**config.mk**
```make
export PLATFORM = ihp-sg13g2
export DESIGN_NAME = id_scoreboard
export DESIGN_NICKNAME = d
export VERILOG_FILES = /design/src/rtl/id_scoreboard_pkg.sv /design/src/rtl/id_scoreboard_sb_entry.sv /design/src/rtl/id_scoreboard.sv
export SDC_FILE = /design/constraint.sdc
export NUM_CORES = 1
export LEC_CHECK = 0
export BUFFER_PORTS_ARGS = -buffer_cell sg13g2_buf_2
export CAP_MARGIN = 20
export CORE_MARGIN = 24
export CORE_UTILIZATION = 45
export CTS_CLUSTER_SIZE = 8
export DETAILED_ROUTE_END_ITERATION = 10
export HOLD_SLACK_MARGIN = 0.03
export PLACE_DENSITY = 0.64
export SYNTH_ARGS = -nofsm -noshare
export SYNTH_HDL_FRONTEND = slang
export SYNTH_SLANG_ARGS = --single-unit
export TNS_END_PERCENT = 30
```
**constraint.sdc**
```tcl
create_clock -name clk -period 3.9 [get_ports clk]
set_input_delay 0.585 -clock clk [delete_from_list [all_inputs] [get_ports clk]]
set_output_delay 0.585 -clock clk [all_outputs]
set_load 0.03 [all_outputs]
```
**src/rtl/id_scoreboard_pkg.sv**
```systemverilog
// id_scoreboard_pkg
// Shared definitions for the ID-stage register-hazard scoreboard:
//   - lat_class_e : producer latency classes decoded in ID
//   - Stop/NoStop : stall request encodings shared with the ctrl stall logic
//   - lat_fits    : range check used when elaborating countdown widths
package id_scoreboard_pkg;

  typedef enum logic [1:0] {
    LatAlu  = 2'b00,
    LatLoad = 2'b01,
    LatMul  = 2'b10,
    LatRsv  = 2'b11
  } lat_class_e;

  localparam logic Stop   = 1'b1;
  localparam logic NoStop = 1'b0;

  // A latency must be representable in a cw-bit countdown without wrapping.
  function automatic bit lat_fits(input int lat, input int cw);
    return (lat >= 0) && (lat < (1 << cw));
  endfunction

endpackage

```
**src/rtl/id_scoreboard_sb_entry.sv**
```systemverilog
// sb_entry
// Countdown for one architectural register. A nonzero count means a
// writer is still in flight and the register's value is not yet
// forwardable.
// Ports:
//   clk, rst  : clock, asynchronous active-low reset
//   hold      : freeze the count (pipeline held downstream)
//   load      : start a new countdown at load_val (wins over decrement)
//   load_val  : latency of the newly issued writer
//   cnt       : current countdown value
//   busy      : cnt is nonzero
module sb_entry #(
  parameter int CW = 3
) (
  input  logic          clk,
  input  logic          rst,
  input  logic          hold,
  input  logic          load,
  input  logic [CW-1:0] load_val,
  output logic [CW-1:0] cnt,
  output logic          busy
);

  // Load has priority so a writer issuing this cycle replaces whatever
  // remains of the previous writer's countdown. Zero counts saturate.
  always_ff @(posedge clk or negedge rst) begin
    if (!rst) begin
      cnt <= '0;
    end else if (load) begin
      cnt <= load_val;
    end else if (!hold && (cnt != '0)) begin
      cnt <= cnt - CW'(1);
    end
  end

  assign busy = (cnt != '0);

endmodule

```
**src/rtl/id_scoreboard.sv**
```systemverilog
// id_scoreboard
// Per-register hazard scoreboard for the ID stage. Each tracked register
// holds a countdown of the cycles until its pending result can be
// forwarded; ID stalls while any read source or a same-destination
// write-after-write is still counting.
// Ports:
//   clk, rst         : clock, asynchronous active-low reset
//   stall_i          : ctrl is holding ID/EX this cycle
//   issue_valid_i    : ID holds a decoded instruction
//   rs1_read_i/addr  : source 1 use and address
//   rs2_read_i/addr  : source 2 use and address
//   wreg_i, wd_i     : destination write enable and address
//   lat_class_i      : producer class of this instruction
//   stallreq_o       : hazard stall request to ctrl
//   issue_fire_o     : instruction moves into EX this cycle
//   rs1_busy_o       : source 1 blocked by a pending writer
//   rs2_busy_o       : source 2 blocked by a pending writer
//   busy_count_o     : number of registers with a live countdown
module id_scoreboard
  import id_scoreboard_pkg::*;
#(
  parameter int NREGS    = 32,
  parameter int AW       = 5,
  parameter int CW       = 3,
  parameter int ALU_LAT  = 0,
  parameter int LOAD_LAT = 1,
  parameter int MUL_LAT  = 3
) (
  input  logic          clk,
  input  logic          rst,
  input  logic          stall_i,
  input  logic          issue_valid_i,
  input  logic          rs1_read_i,
  input  logic [AW-1:0] rs1_addr_i,
  input  logic          rs2_read_i,
  input  logic [AW-1:0] rs2_addr_i,
  input  logic          wreg_i,
  input  logic [AW-1:0] wd_i,
  input  logic [1:0]    lat_class_i,
  output logic          stallreq_o,
  output logic          issue_fire_o,
  output logic          rs1_busy_o,
  output logic          rs2_busy_o,
  output logic [AW:0]   busy_count_o
);

  localparam int NADDR = 2 ** AW;

  // Refuse to build a configuration whose counters could wrap or whose
  // address field cannot reach every register.
  if (!lat_fits(ALU_LAT, CW) || !lat_fits(LOAD_LAT, CW) || !lat_fits(MUL_LAT, CW)) begin : g_bad_lat
    $error("id_scoreboard: a latency does not fit in the CW-bit countdown");
  end
  if (NADDR < NREGS) begin : g_bad_aw
    $error("id_scoreboard: AW too narrow for NREGS");
  end

  function automatic logic [CW-1:0] lat_of(input logic [1:0] cls);
    case (lat_class_e'(cls))
      LatLoad: return CW'(LOAD_LAT);
      LatMul:  return CW'(MUL_LAT);
      default: return CW'(ALU_LAT);
    endcase
  endfunction

  // The lookup table spans the whole address space so any address can be
  // indexed; r0 and addresses beyond NREGS read as permanently idle.
  logic [CW-1:0]    cnt_tab [NADDR];
  logic [NREGS-1:0] busy_vec;
  logic [CW-1:0]    new_lat;
  logic             waw_hold;

  assign new_lat = lat_of(lat_class_i);

  for (genvar r = 0; r < NADDR; r++) begin : g_reg
    if ((r == 0) || (r >= NREGS)) begin : g_idle
      assign cnt_tab[r] = '0;
    end else begin : g_track
      sb_entry #(.CW(CW)) u_entry (
        .clk      (clk),
        .rst      (rst),
        .hold     (stall_i),
        .load     (issue_fire_o && wreg_i && (wd_i == AW'(r)) && (new_lat != '0)),
        .load_val (new_lat),
        .cnt      (cnt_tab[r]),
        .busy     (busy_vec[r])
      );
    end
  end
  assign busy_vec[0] = 1'b0;

  // Busy checks use the pre-update counts, so an instruction that reads
  // its own destination never blocks on itself.
  assign rs1_busy_o = rs1_read_i && (rs1_addr_i != '0) && (cnt_tab[rs1_addr_i] != '0);
  assign rs2_busy_o = rs2_read_i && (rs2_addr_i != '0) && (cnt_tab[rs2_addr_i] != '0);

  // A younger writer must not finish before an older, slower writer to
  // the same register, otherwise the stale value would win.
  assign waw_hold = wreg_i && (wd_i != '0) && (cnt_tab[wd_i] > new_lat);

  assign stallreq_o   = (issue_valid_i && (rs1_busy_o || rs2_busy_o || waw_hold)) ? Stop : NoStop;
  assign issue_fire_o = issue_valid_i && (stallreq_o == NoStop) && !stall_i;

  // Population count of live countdowns.
  always_comb begin
    busy_count_o = '0;
    for (int r = 0; r < NREGS; r++) begin
      busy_count_o = busy_count_o + {{AW{1'b0}}, busy_vec[r]};
    end
  end

endmodule

```
Word level (Yosys, flattened, before mapping)
Cells that the tools add are included.

word-level totals
  flip-flop bits (word level) = 93
  input port bits = 24
  output and inout bits = 10
  word-level logic and storage cells = 380

operators by class
  add/subtract/negate cells = 61
  order comparisons = 4
  equal/unequal tests = 33
  muxes and demuxes = 73
  bitwise gates (word level) = 4
  reductions and logical operators = 174

operators with widths
  operator                                                  count
  2-to-1 mux 3 bit                                          68
  adder 6 x 1 -> 6 bit                                      25
  logical AND 1 bit                                         103
  nonzero test 3 bit                                        34
  subtractor 3 x 1 -> 3 bit, second input constant          31
  equality test 5 bit, second input constant                16
  nonzero test 2 bit                                        31
  binary-select mux 3 bit (select 5 bit)                    3
  equality test 5 x 4 -> 1 bit, second input constant       8
  equality test 5 x 3 -> 1 bit, second input constant       4
  greater-or-equal comparator 6 bit, second input constant  3
  NOT 5 -> 6 bit                                            3
  nonzero test 5 bit                                        3
  equality test 5 x 2 -> 1 bit, second input constant       2
  adder 5 x 1 -> 6 bit                                      1
  adder 4 x 1 -> 5 bit                                      1
  equality test 5 x 1 -> 1 bit, second input constant       1
  adder 3 x 1 -> 4 bit                                      1
  case mux 2 bit (2 select lines)                           1
  adder 2 x 1 -> 3 bit                                      1
  > comparator 3 bit                                        1
  adder 1 x 1 -> 2 bit                                      1
  equality test 2 x 1 -> 1 bit, second input constant       1
  equality test 2 bit, second input constant                1
  4 further kinds                                           5

Logic depth before layout (Yosys ltp)
  word-level depth = 31
  depth in mapped cells = 17
  gate-level depth less buffers = 14

Cells and area by module
A second synthesis with hierarchy kept.

unflattened totals
  cell total of the unflattened synthesis = 939
  area total of the unflattened synthesis = 14,510.2 um^2

by module, submodules not included
  module         instances  cells each  area each (um^2)
  sb_entry       31         16          290.3
  id_scoreboard  1          443         5,511.9

Worst setup path after synthesis
Ideal clock, no wire load.

  kind = register to output
  from = reg g_reg[10].g_track.u_entry.cnt[0]
  to = out busy_count_o[4]
  arrival = 2,486 ps
  data required time = 3,315 ps
  slack = 829 ps
  stages on the path, launching flop included = 16
  cell sequence = dfrbpq_1 buf_8 nor3_2 xnor2_1 xnor2_1 xor2_1 xnor2_1 a21o_1 o21ai_1 xnor2_1 xnor2_1 xnor2_1 o21ai_1 and3_2 a21oi_2 a22oi_1

between the ends
  cells in the longest elaborated chain, start to end = 23

RTL lines
  item                                RTL line                      text
  start: declaration                  id_scoreboard_sb_entry.sv:20  output logic [CW-1:0] cnt,
  start signal: assignment            id_scoreboard_sb_entry.sv:30  cnt <= load_val;
  start signal: assignment            id_scoreboard_sb_entry.sv:32  cnt <= cnt - CW'(1);
  nonzero test 3 bit                  id_scoreboard_sb_entry.sv:36  assign busy = (cnt != '0);
  adder 6 x 1 -> 6 bit (22 in a row)  id_scoreboard.sv:108          busy_count_o = busy_count_o + {{AW{1'b0}}, busy_vec[r]};
  end: declaration                    id_scoreboard.sv:44           output logic [AW:0] busy_count_o

Every way passes these cells.

Worst setup path after layout
Ends and elaborated chain as after synthesis.

==> metrics.txt <==
run status=complete, but fails checks; failing checks=fanout limit; Final ANT Viol Nets=0; reg2reg path depth=13; CP Max Fanout=7; vias in the first global route=6486; Fmax achieved=0.272 GHz; Final Max Slew Viols=0; Critical Path Start Type=flop; Net count, final=975; clock-pin slew on the worst setup and hold paths=0.03 ns; Total Power=0.00258 W; most frequent cells in the layout=nand2_1, dfrbpq_1, buf_1, o21ai_1, nor3_1; Yosys reg bits=93; area grow syn2layout=7.62%; VDD IR max=3690 uV; Arr. time, crit path=3.09 ns; crit path kind=flop to output pin; Longest Clk Path Bufs=2; fill count=1724; post-DP HPWL=23000 um; internal power=0.00207 W; Sw Share=19.6%; Mapped Nets=919; # diodes=0; first-pass GRT wire length=43700 um; Chip Width=222 um; initial drt markers=437; CTS root buf=buf_8; GRT overflow=0; Reg with most FFs=g.g_track.u_entry.cnt; Setup Skew=0.00888 ns; clock sink count=93; # Taps=0; power density over the cells=176 mW/mm^2; Mapped Area=0.0136 mm^2; # rows=45; Slew headroom=74.1%; DR pass1 iterations=5; Hold-fix buffers, CTS=0; Die Y=222 um; Clock power frac=35.3%; Clk Latency, worst-skew pair=0.30 ns; crit share post-route=94.2%; H-tree depth reported by CTS=4; setup ws final=0.225 ns; most common cell after layout, fill and taps aside=nand2_1; yosys warns=1; max reg flops=93; die area=0.0493 mm^2; Worst Hold Slack=0.302 ns; Mean Syn Cell Area=15.2 um^2; routability cong.=0.526; Netlist cell types=37; max cap viols=0; largest net degree at the start of global routing=17; Slew @ Worst Pin=0.649 ns; Num CTS Buffers=17; share of cells above drive strength 1=8.19%; sw power=0.000504 W; initial antenna violation count=0; Vias/cell=7.11; Final Hold Fails=0; CP Capture Type=output pin; sequential fraction of the synthesis area=33.5%; CTS tree=built; LEAKAGE=1010 nW; Setup WS pre-CTS=0.470 ns; wire per inst=30.4 um; Total GRT Usage=7.77%; Final Critical Period=3.68 ns; drt drc=0; Cells after Synth=895; IO Pins=34; Final Util=49.6%; max-fanout violation count=1; CP required=3.31 ns; Largest regs=g.g_track.u_entry.cnt (93); via count=6768; Hold Crit Class=flop to flop; Port Buffers=32; Core ar.=0.0296 mm^2; hold path depth=1; Post-Route WL=29000 um; initial cell density of the core=46.1%; Seq pwr share=51.2%; Combinational Power Share=13.5%; Setup Viol. Count Final=0
-- layer usage --
metal   vias to the layer above  part of all wire, %  wire [um]  track usage (%)
Metal1                     3376                    -          -                -
Metal4                        0                  3.8       1100                0
Metal5                        -                    0          0                0
Metal2                     3191                   49      14100             18.4
Metal3                      201                   48      13800             13.2
-- what timing repair did --
item,CTS,global route
resized for setup,0,1
endpoints found under the setup margin,0,4
setup buffers,0,16
-- final timing paths --
kind	startpoint	end	slack (ns)
max in group asynchronous	rst	g_reg[3].g_track.u_entry.cnt[2]$_DFFE_PN0P_	2.37
setup / recovery	g_reg[10].g_track.u_entry.cnt[0]$_DFFE_PN0P_	busy_count_o[4]	0.22
hold / removal	g_reg[17].g_track.u_entry.cnt[2]$_DFFE_PN0P_	g_reg[17].g_track.u_entry.cnt[2]$_DFFE_PN0P_	0.30
setup reg to reg	g_reg[5].g_track.u_entry.cnt[0]$_DFFE_PN0P_	g_reg[9].g_track.u_entry.cnt[1]$_DFFE_PN0P_	1.08
min in group asynchronous	rst	g_reg[17].g_track.u_entry.cnt[0]$_DFFE_PN0P_	0.52
hold reg to reg	g_reg[17].g_track.u_entry.cnt[2]$_DFFE_PN0P_	g_reg[17].g_track.u_entry.cnt[2]$_DFFE_PN0P_	0.30
-- power groups by stage --
stage / Sequential, W / Combinational [W] / Clock, W
2_1_floorplan: 0.00132 / 0.000258 / 0
3_3_place_gp: 0.00133 / 0.000335 / 0
3_5_place_dp: 0.00133 / 0.000338 / 0
4_1_cts: 0.00132 / 0.000339 / 0.000922
5_1_grt: 0.00132 / 0.000377 / 0.000957
6_report: 0.00132 / 0.000347 / 0.000909
-- cells in the mapped netlist --
cell / n / area, um^2
nor4_1: 4 / 43.5
or2_2: 4 / 43.5
a21oi_2: 1 / 14.5
nand3b_1: 4 / 50.8
tielo: 1 / 7.26
mux2_1: 34 / 617
nor3_2: 13 / 212
nor3_1: 69 / 626
buf_2: 2 / 18.1
or2_1: 8 / 72.6
and3_1: 3 / 38.1
buf_8: 4 / 94.3
nand4_1: 12 / 131
nor2b_1: 52 / 472
or3_2: 1 / 14.5
nand3_1: 22 / 200
a21oi_1: 39 / 354
nor2_1: 45 / 327
a22oi_1: 23 / 250
and3_2: 1 / 12.7
xor2_1: 24 / 348
nand2_1: 96 / 697
nor2b_2: 2 / 25.4
and4_1: 5 / 72.6
inv_1: 9 / 49.0
a21o_1: 14 / 178
o21ai_1: 87 / 789
dfrbpq_1: 93 / 4560
xnor2_1: 44 / 639
buf_1: 83 / 602
and2_1: 22 / 200
or3_1: 9 / 114
mux4_1: 38 / 1450
a221oi_1: 8 / 116
and4_2: 1 / 16.3
nor2_2: 1 / 10.9
nand2b_1: 17 / 154
-- critical path, stage by stage (launching register included) --
cell,delay (ns)
dfrbpq_1,0.23
nor3_2,0.24
xnor2_1,0.16
xnor2_1,0.24
xor2_1,0.25
xnor2_1,0.24
a21o_1,0.16
o21ai_1,0.12
xnor2_1,0.17
xnor2_1,0.20
xnor2_1,0.19
o21ai_1,0.12
and3_2,0.17
a21oi_2,0.08
a22oi_1,0.09
buf_2,0.14
-- cells by family (layout without fill, tap and decap cells) --
kind of cell | Yosys count | count (layout) | share of synthesized area [%]
AND/OR/NAND/NOR | 391 | 391 | 26.0
AO/OA/AOI/OAI | 172 | 172 | 12.5
buffers and inverters | 98 | 155 | 5.61
flip-flops | 93 | 93 | 33.5
multiplexers | 72 | 72 | 15.2
XOR/XNOR | 68 | 68 | 7.25
other | 1 | 1 | 0.0533
-- through the flow --
stage	setup TNS [ns]	std cells	area (um^2)
global route	-0.0563	952	14700
detailed placement	0	916	13800
CTS	0	936	14500
floorplan	0	895	13600
global placement	0	916	13800
finish	0	952	14700
-- final cells by class --
type	instances	area, um^2	area share [%]
Multi-Input combinational cell	703	8290	56.6
Tie cell	1	7.26	0.0495
Sequential cell	93	4560	31.1
Inverter	9	49.0	0.334
Clock buffer	17	749	5.11
Clock inverter	3	16.3	0.111
Timing Repair Buffer	126	980	6.69
No activity file was read; power rests on OpenSTA's default activity.
